[src/rtl/link_receiver.sv]
// link_receiver: dual-rail delay-insensitive link receiver (TP or FP encoding)
// with per-rail synchronizers, link acknowledge and an output FIFO.
// Ports: clk; rst (async, active-low); in[b][1:0] dual-rail word (1=true,
// 0=false rail); ack_o link acknowledge; data_o/valid_o/ready_i FIFO read
// side; err_o sticky illegal-code flag.
module link_receiver #(
    parameter     ENC         = "TP",
    parameter int WIDTH       = 1,
    parameter int DEPTH       = 4,
    parameter int SYNC_STAGES = 2
) (
    input  logic                  clk,
    input  logic                  rst,
    input  logic [WIDTH-1:0][1:0] in,
    output logic                  ack_o,
    output logic [WIDTH-1:0]      data_o,
    output logic                  valid_o,
    input  logic                  ready_i,
    output logic                  err_o
);

    localparam int          AW       = $clog2(DEPTH);
    localparam logic [AW:0] CNT_FULL = (AW+1)'(DEPTH);

    // ------------------------------------------------------------------
    // Rail synchronizers
    // ------------------------------------------------------------------
    logic [SYNC_STAGES-1:0][WIDTH-1:0][1:0] sync_q;
    logic [WIDTH-1:0][1:0]                  sync;

    always_ff @(posedge clk or negedge rst) begin
        if (!rst) begin
            sync_q <= '0;
        end else begin
            sync_q[0] <= in;
            for (int i = 1; i < SYNC_STAGES; i++) begin
                sync_q[i] <= sync_q[i-1];
            end
        end
    end

    assign sync = sync_q[SYNC_STAGES-1];

    // ------------------------------------------------------------------
    // Front end <-> FIFO signals
    // ------------------------------------------------------------------
    logic             push;
    logic [WIDTH-1:0] cap_data;
    logic             err_set;
    logic             ack_q;
    logic             full;

    // ------------------------------------------------------------------
    // Link decoder
    // ------------------------------------------------------------------
    if (ENC == "FP") begin : g_fp
        localparam logic IDLE      = 1'b0;
        localparam logic WAIT_NULL = 1'b1;

        logic             state_q;
        logic             state_d;
        logic             ack_d;
        logic [WIDTH-1:0] one_hot;
        logic [WIDTH-1:0] both;
        logic [WIDTH-1:0] data_v;
        logic             all_done;
        logic             any_bad;
        logic             all_null;

        always_comb begin
            one_hot = '0;
            both    = '0;
            data_v  = '0;
            for (int b = 0; b < WIDTH; b++) begin
                one_hot[b] = sync[b][1] ^ sync[b][0];
                both[b]    = sync[b][1] & sync[b][0];
                data_v[b]  = sync[b][1];
            end
        end

        assign all_done = &one_hot;
        assign any_bad  = |both;
        assign all_null = (sync == '0);
        assign cap_data = data_v;
        assign err_set  = any_bad;

        // State register
        always_ff @(posedge clk or negedge rst) begin
            if (!rst) begin
                state_q <= IDLE;
            end else begin
                state_q <= state_d;
            end
        end

        // Next-state logic; an illegal code freezes the state
        always_comb begin
            state_d = state_q;
            case (state_q)
                IDLE: begin
                    if (!any_bad && all_done && !full) begin
                        state_d = WAIT_NULL;
                    end
                end
                WAIT_NULL: begin
                    if (!any_bad && all_null) begin
                        state_d = IDLE;
                    end
                end
                default: state_d = IDLE;
            endcase
        end

        // Output logic
        always_comb begin
            push  = 1'b0;
            ack_d = ack_q;
            case (state_q)
                IDLE: begin
                    if (!any_bad && all_done && !full) begin
                        push  = 1'b1;
                        ack_d = 1'b1;
                    end
                end
                WAIT_NULL: begin
                    if (!any_bad && all_null) begin
                        ack_d = 1'b0;
                    end
                end
                default: begin
                    push  = 1'b0;
                    ack_d = 1'b0;
                end
            endcase
        end

        always_ff @(posedge clk or negedge rst) begin
            if (!rst) begin
                ack_q <= 1'b0;
            end else begin
                ack_q <= ack_d;
            end
        end
    end else begin : g_tp
        logic [WIDTH-1:0][1:0] ref_q;
        logic [WIDTH-1:0][1:0] diff;
        logic [WIDTH-1:0]      one_hot;
        logic [WIDTH-1:0]      both;
        logic [WIDTH-1:0]      data_v;
        logic                  all_done;

        // A rail that differs from the last accepted word carries a transition
        assign diff = sync ^ ref_q;

        always_comb begin
            one_hot = '0;
            both    = '0;
            data_v  = '0;
            for (int b = 0; b < WIDTH; b++) begin
                one_hot[b] = diff[b][1] ^ diff[b][0];
                both[b]    = diff[b][1] & diff[b][0];
                data_v[b]  = diff[b][1];
            end
        end

        // Every bit one-hot implies no bit has both rails toggled
        assign all_done = &one_hot;
        assign push     = all_done && !full;
        assign cap_data = data_v;
        assign err_set  = |both;

        always_ff @(posedge clk or negedge rst) begin
            if (!rst) begin
                ref_q <= '0;
                ack_q <= 1'b0;
            end else if (push) begin
                ref_q <= sync;
                ack_q <= ~ack_q;
            end
        end
    end

    assign ack_o = ack_q;

    // ------------------------------------------------------------------
    // Sticky error
    // ------------------------------------------------------------------
    logic err_q;

    always_ff @(posedge clk or negedge rst) begin
        if (!rst) begin
            err_q <= 1'b0;
        end else if (err_set) begin
            err_q <= 1'b1;
        end
    end

    assign err_o = err_q;

    // ------------------------------------------------------------------
    // Output FIFO
    // ------------------------------------------------------------------
    logic [WIDTH-1:0] mem [DEPTH];
    logic [AW-1:0]    wr_ptr;
    logic [AW-1:0]    rd_ptr;
    logic [AW:0]      count;
    logic             pop;

    // Full is taken from the registered count so a same-cycle pop never
    // lets a blocked word slip through.
    assign full    = (count == CNT_FULL);
    assign valid_o = (count != '0);
    assign pop     = valid_o && ready_i;
    assign data_o  = mem[rd_ptr];

    always_ff @(posedge clk) begin
        if (push) begin
            mem[wr_ptr] <= cap_data;
        end
    end

    always_ff @(posedge clk or negedge rst) begin
        if (!rst) begin
            wr_ptr <= '0;
            rd_ptr <= '0;
            count  <= '0;
        end else begin
            if (push) begin
                wr_ptr <= wr_ptr + 1'b1;
            end
            if (pop) begin
                rd_ptr <= rd_ptr + 1'b1;
            end
            case ({push, pop})
                2'b10:   count <= count + 1'b1;
                2'b01:   count <= count - 1'b1;
                default: count <= count;
            endcase
        end
    end

endmodule

[config.mk]
export PLATFORM = asap7
export DESIGN_NAME = link_receiver
export DESIGN_NICKNAME = d
export VERILOG_FILES = /design/src/rtl/link_receiver.sv
export SDC_FILE = /design/constraint.sdc
export NUM_CORES = 1
export LEC_CHECK = 0
export ABC_AREA = 1
export ABC_CLOCK_PERIOD_IN_PS = 1005
export BUFFER_PORTS_ARGS = -buffer_cell BUFx4_ASAP7_75t_R
export CORE_ASPECT_RATIO = 1.4
export CORE_MARGIN = 0.5
export CORE_UTILIZATION = 63
export CORNER = WC
export DETAILED_ROUTE_END_ITERATION = 8
export GPL_TIMING_DRIVEN = 0
export PLACE_DENSITY_LB_ADDON = 0.15
export SLEW_MARGIN = 30
export SYNTH_ARGS = -nofsm -noshare
export SYNTH_HDL_FRONTEND = slang
export SYNTH_SLANG_ARGS = --single-unit
export TNS_END_PERCENT = 50
[constraint.sdc]
# times in ps, capacitances in fF
create_clock -name clk -period 1005 [get_ports clk]
set_input_delay 201 -clock clk [delete_from_list [all_inputs] [get_ports clk]]
set_output_delay 201 -clock clk [all_outputs]
set_load 0.5 [all_outputs]
==> impl_metrics.ini, run 1 <==
[cts]
later_pin_clock_latency_in_the_skew_report_ps = 66
tritoncts = done
ctsHtreeMaxLevel = 1
numCtsBuffers = 3
clkSlewWorstSetupHoldPaths_ps = 49
clockBufferDepth = 2
cts.hold.buffers_added = 0
post-cts-setup-buffer-count = 0
postCtsResizedCells = 0
clock_sink_total = 19
clk_root_buffer_cell = BUFx2_ASAP7_75t_R

[setup_path]
cp_data_required_time_ps = 804
critical_path.reg2reg.endpoint = wr_ptr[1]$_DFFE_PN0P_
timing.reg2reg.worst_path_depth = 7
ff2ff_setup_slack_ps = 600
crit_start = rd_ptr[1]$_DFFE_PN0P_
critical_path.max_fanout = 3
setup.worst_path.end = data_o
setup.worst_path.end_class = output port
sort_of_element_at_the_start_of_the_critical_path = flip-flop
r2r-start = count[2]$_DFFE_PN0P_
setup.worst_path.class = flip-flop to output port
worstPathArrival_ps = 361

[timing]
tightest_slew_ps = 106
fin_ws_ps = 443
finalCritPeriodShare_pct = 55.9
fin_skew_ps = 5.74
hold_viol_final = 0
max-slew-margin-rel_pct = 66.8
layout_min_cycle_time_ps = 562
grt_setup_unrepaired = false
timing.fmax_ghz = 1.78
timing.final.setup_violations = 0
pins_over_slew_limit = 0
setup-tns-final_ps = 0

[grt]
first_pass_grt_wire_length_um = 383
sum_of_overflow_across_all_layers_after_global_routing = 0
grtUsageTotal_pct = 8.66
grt_pass1_vias = 937
grt_start_max_net_pins = 16

[detailed_routing]
route.vias.total = 871
route.final.wire_length_um = 220
drt_first_iter_violations = 8
antenna_left = 0
routed_via_density = 5.18
drcViolationCount = 0
first_pass_iters = 3
route.detailed.wl_per_inst_um = 1.31

[die]
fp.dieArea_um2 = 35.4
core-area_um2 = 23.3
chipWidth_um = 5.17
vertical_extent_of_the_die_um = 6.84
ios = 9
placementRows = 21
initial_utilization_pct = 66.0

[final_layout]
diodes = 0
area_growth_pct = 19.2
nets = 132
layout-drive-gt1-share_pct = 26.2
fillerInstances = 114

[run]
max-cap-violations = 0

[logic_synthesis]
synthSimpleGateAreaFrac_pct = 21.3
synth_sequential_area_ratio_pct = 44.6
syn-cell-area_um2 = 15.4
yosys_warning_total = 1
synth-adder-area-share_pct = 0
yosys.cell_types.count = 23
synth_comb_area_leader = simple AND/OR/NAND/NOR gates
syn_area_per_cell_um2 = 0.154
synth-compound-area-share_pct = 18.1
xor_xnor_portion_of_the_synthesized_cell_area_pct = 9.49
ys_seq_elements = 19
syn-instance-count = 100

[pwr]
peakVddDrop_mv = 2.65
power-per-cell-area_nw_per_um2 = 6270
p_leak_nw = 153

[status]
run_status = completed

[place]
portBuffers = 8
dp_hpwl_um = 175
place_ws_ps = 526
gp_routability_congestion = 0.498

[hold_path]
min-delay-path-class = flip-flop to flip-flop
-- worst max-delay path: stages (launching register included) --
cell and delay [ps]:
DFFASRHQNx1_ASAP7_75t_R 116, INVx1_ASAP7_75t_R 44, AOI21x1_ASAP7_75t_R 19, AO32x1_ASAP7_75t_R 48, BUFx2_ASAP7_75t_R 29, BUFx4_ASAP7_75t_R 37
-- stage by stage --
step                      std cells  util [%]  instance area, um2  power (mW)  hold WS (ps)
after floorplan                 114         -                16.0      0.0976          67.2
after global placement          164      77.4                18.0       0.105          67.2
after detailed placement        164      77.4                18.0       0.107          69.4
after CTS                       168      78.7                18.3       0.115          68.3
after global routing            168      78.7                18.3       0.119          68.7
final                           168      78.7                18.3       0.115          68.0
-- cell usage after synthesis (all sizes together) --
master	instances	area share (%)
NOR2	11	7.4
AO21	8	4.6
DFFASRHQN	15	37
OA21	1	0.66
AO32	1	0.76
XOR2	5	5.2
NAND3	2	2.1
NOR3	2	2.1
INV	13	4.1
BUF	2	2.2
DFFHQN	4	7.6
OAI21	9	6.8
AND2	2	1.1
AOI21	7	5.3
XNOR2	4	4.3
TIEHI	1	0.28
NAND2	13	8.5
-- registers in the layout (all words and copies together) (netlist names) --
signal	cells
ack_o	1
count	3
mem	4
rd_ptr	2
sync	2
sync_q	2
wr_ptr	2
g_tp.ref_q	2
err_o	1
-- worst min-delay path by stage --
| stage | start | to | slack [ps] | depth (start not counted) |
|---|---|---|---|---|
| detailed placement | sync_q[1]$_DFF_PN0_ | sync[1]$_DFF_PN0_ | 69 | 1 |
| global placement | sync_q[0]$_DFF_PN0_ | sync[0]$_DFF_PN0_ | 67 | 1 |
| CTS | sync_q[1]$_DFF_PN0_ | sync[1]$_DFF_PN0_ | 68 | 1 |
| finish | sync_q[1]$_DFF_PN0_ | sync[1]$_DFF_PN0_ | 68 | 1 |
| global route | sync_q[1]$_DFF_PN0_ | sync[1]$_DFF_PN0_ | 69 | 1 |
| floorplan | sync_q[0]$_DFF_PN0_ | sync[0]$_DFF_PN0_ | 67 | 1 |
-- routing by layer --
layer	global-route usage (%)	routed length, um
M5	3.46	7
M6	0	0
M4	1.78	14
M7	0	0
M3	20.0	128
M2	16.7	69
-- layout by cell type (no fill, tap or decap) --
cell,count
OAI21x1_ASAP7_75t_R,9
NOR2x2_ASAP7_75t_R,3
AO32x1_ASAP7_75t_R,1
AO21x1_ASAP7_75t_R,8
INVx2_ASAP7_75t_R,1
INVx4_ASAP7_75t_R,1
XOR2x2_ASAP7_75t_R,5
DFFHQNx1_ASAP7_75t_R,4
XNOR2x2_ASAP7_75t_R,3
BUFx4_ASAP7_75t_R,8
NOR3x1_ASAP7_75t_R,2
NOR2x1_ASAP7_75t_R,8
BUFx12f_ASAP7_75t_R,1
DFFASRHQNx1_ASAP7_75t_R,15
BUFx2_ASAP7_75t_R,5
AOI21x1_ASAP7_75t_R,7
AND2x2_ASAP7_75t_R,2
INVx1_ASAP7_75t_R,11
NAND3x1_ASAP7_75t_R,2
NAND2x1_ASAP7_75t_R,10
OA21x2_ASAP7_75t_R,1
XNOR2x1_ASAP7_75t_R,1
TIEHIx1_ASAP7_75t_R,15
NAND2x2_ASAP7_75t_R,3
-- layout make-up --
class                      count  area (um2)  share of cell area (%)
inverter                      13       0.627                    3.42
clock buffer                   4       0.292                    1.59
tie                           15       0.656                    3.58
sequential                    19        6.85                    37.4
buffer                         2       0.335                    1.83
multi-input combinational     65        7.51                    41.0
timing repair buffer           8       0.816                    4.46
tap                           42        1.22                    6.69
-- where the power goes --
part           internal (mW)  switching, mW  total (mW)
clock                0.00316        0.00516     0.00832
sequential            0.0288        0.00819      0.0370
combinational         0.0328         0.0366      0.0695
total                 0.0647         0.0500       0.115
-- kinds of logic (layout without fill, tap and decap cells) --
group / count (synthesis) / after routing
buffers and inverters: 15 / 27
and+or+nand+nor: 30 / 30
other: 1 / 15
DFF: 19 / 19
xor gates and xnor gates: 9 / 9
AOI/OAI and AO/OA: 26 / 26
Note: power is estimated with default switching activity, not from simulation.
==> run 2, diff against run 1 <==
--- a/config.mk
+++ b/config.mk
@@ -6,11 +6,11 @@
 export NUM_CORES = 1
 export LEC_CHECK = 0
 export ABC_AREA = 1
-export ABC_CLOCK_PERIOD_IN_PS = 1005
+export ABC_CLOCK_PERIOD_IN_PS = 560
 export BUFFER_PORTS_ARGS = -buffer_cell BUFx4_ASAP7_75t_R
 export CORE_ASPECT_RATIO = 1.4
 export CORE_MARGIN = 0.5
-export CORE_UTILIZATION = 63
+export CORE_UTILIZATION = 58
 export CORNER = WC
 export DETAILED_ROUTE_END_ITERATION = 8
 export GPL_TIMING_DRIVEN = 0
==> constraint.sdc (replaced) <==
# times in ps, capacitances in fF
create_clock -name clk -period 560 [get_ports clk]
set_input_delay 112 -clock clk [delete_from_list [all_inputs] [get_ports clk]]
set_output_delay 112 -clock clk [all_outputs]
set_load 0.5 [all_outputs]
==> impl_metrics.ini, run 2 (synthesis results as in run 1) <==
[setup_path]
cp_delay_by_family_top = flip-flops
critical_path.max_fanout = 3
worstPathArrival_ps = 358
ff2ff_setup_slack_ps = 164
crit_start = rd_ptr[1]$_DFFE_PN0P_
crit_path_top_delay_cell = DFFASRHQNx1_ASAP7_75t_R
sort_of_element_at_the_start_of_the_critical_path = flip-flop
crit_buf_inv = 3
r2r-start = count[2]$_DFFE_PN0P_
setup.worst_path.end_class = output port
setup.worst_path.class = flip-flop to output port
critical_path_cell_list = INVx1 > AOI21x1 > AO32x1 > BUFx2 > BUFx4
critical_path.max_stage_delay_ps = 115
cp_data_required_time_ps = 448

[grt]
first_pass_grt_wire_length_um = 354
sum_of_overflow_across_all_layers_after_global_routing = 0
grt_pass1_vias = 871
grtUsageTotal_pct = 7.55
grt_start_max_net_pins = 16

[final_layout]
fillerInstances = 131
diodes = 0
area_growth_pct = 20.4
layout_common_cells = DFFASRHQNx1_ASAP7_75t_R (15), TIEHIx1_ASAP7_75t_R (15), INVx1_ASAP7_75t_R (11)
top_regs = mem: 4 flops, count: 3 flops
largest_register_ff_count = 4
layout-drive-gt1-share_pct = 26.2
nets = 132
largest-register = mem

[timing]
timing.fmax_ghz = 2.13
pins_over_slew_limit = 0
grt_setup_unrepaired = false
max-slew-margin-rel_pct = 67.3
layout_min_cycle_time_ps = 470
finalCritPeriodShare_pct = 83.9
tightest_slew_ps = 105
timing.final.setup_violations = 0
fin_skew_ps = 7.46
hold_viol_final = 0
setup-tns-final_ps = 0

[cts]
clk_root_buffer_cell = BUFx2_ASAP7_75t_R
numCtsBuffers = 3
later_pin_clock_latency_in_the_skew_report_ps = 69
ctsHtreeMaxLevel = 1
post-cts-setup-buffer-count = 0
tritoncts = done
clock_sink_total = 19
clockBufferDepth = 2
postCtsResizedCells = 0
clkSlewWorstSetupHoldPaths_ps = 51
cts.hold.buffers_added = 0

[run]
max-cap-violations = 0

[pwr]
seqPwrFrac_pct = 31.7
p_int_uw = 121
p_leak_nw = 156
power.share.clock_pct = 9.4
pwr-share-comb_pct = 58.9
power-per-cell-area_nw_per_um2 = 11300
netSwitchingFraction_pct = 42.2
net-switching-power_uw = 88.1
total_power_uw = 209
peakVddDrop_mv = 5.23

[die]
initial_utilization_pct = 60.6
core-area_um2 = 25.3
placementRows = 22
fp.dieArea_um2 = 37.9
ios = 9
chipWidth_um = 5.35
vertical_extent_of_the_die_um = 7.09

[status]
run_status = completed

[detailed_routing]
routed_via_density = 5.09
drcViolationCount = 0
first_pass_iters = 2
route.vias.total = 865
antenna_left = 0
route.detailed.wl_per_inst_um = 1.13
route.final.wire_length_um = 192
drt_first_iter_violations = 1

[place]
gp_routability_congestion = 0.508
dp_hpwl_um = 164
portBuffers = 8

[hold_path]
min-delay-path-class = primary input to asynchronous set/reset pin
run 2: cell types whose count changed in the layout (fill, tap and decap cells not counted):
cell,change
BUFx10_ASAP7_75t_R,+1
BUFx2_ASAP7_75t_R,-1
run 2: worst register-to-register path: stages (launching register included):
cell                     delay (ps)
DFFASRHQNx1_ASAP7_75t_R         133
INVx1_ASAP7_75t_R                52
NAND3x1_ASAP7_75t_R              26
OAI21x1_ASAP7_75t_R              30
NOR2x2_ASAP7_75t_R               40
BUFx12f_ASAP7_75t_R              38
XOR2x2_ASAP7_75t_R               48
run 2: per-stage QoR:
step	setup slack (ps)	hold slack, ps	util, %	area [um2]	instances
finish	90.1	38.7	73.0	18.5	170
global route	76.3	35.9	73.0	18.5	170
CTS	88.2	39.2	73.0	18.5	170
detailed placement	168	70.5	71.3	18.1	166
global placement	171	67.4	71.3	18.1	166
floorplan	190	67.2	-	16.0	114
run 2: final timing paths:
| path | endpoint | cells after the start |
|---|---|---|
| worst min-delay path | sync_q[0]$_DFF_PN0_ | 1 |
| max in group asynchronous | count[1]$_DFFE_PN0P_ | 1 |
| worst max-delay path | data_o | 5 |
| min in group clk | sync_q[0]$_DFF_PN0_ | 1 |
| worst max register to register | wr_ptr[0]$_DFFE_PN0P_ | 6 |
| worst min register to register | sync[0]$_DFF_PN0_ | 1 |
run 2: layout make-up:
| cell class | count | area (um2) | share of cell area [%] |
|---|---|---|---|
| Tap cell | 44 | 1.28 | 6.93 |
| Timing Repair Buffer | 8 | 0.816 | 4.41 |
| Sequential cell | 19 | 6.85 | 37.0 |
| Buffer | 2 | 0.335 | 1.81 |
| Tie cell | 15 | 0.656 | 3.55 |
| Multi-Input combinational cell | 65 | 7.51 | 40.6 |
| Clock buffer | 4 | 0.423 | 2.29 |
| Inverter | 13 | 0.627 | 3.39 |
run 2: per-layer routing:
metal,wire (um),vias to the layer above,global-route usage (%)
M2,66,482,14.5
M4,6,11,1.96
M3,113,21,16.9
M5,5,0,3.22
M7,0,-,0
M6,0,0,0
M1,-,351,-
run 2: power by group through the flow:
stage               sequential, mW  clock (mW)  combinational (mW)
global placement            0.0673           0               0.122
finish                      0.0662      0.0197               0.123
global route                0.0678      0.0206               0.130
detailed placement          0.0677           0               0.123
floorplan                   0.0657           0               0.109
CTS                         0.0666      0.0199               0.124
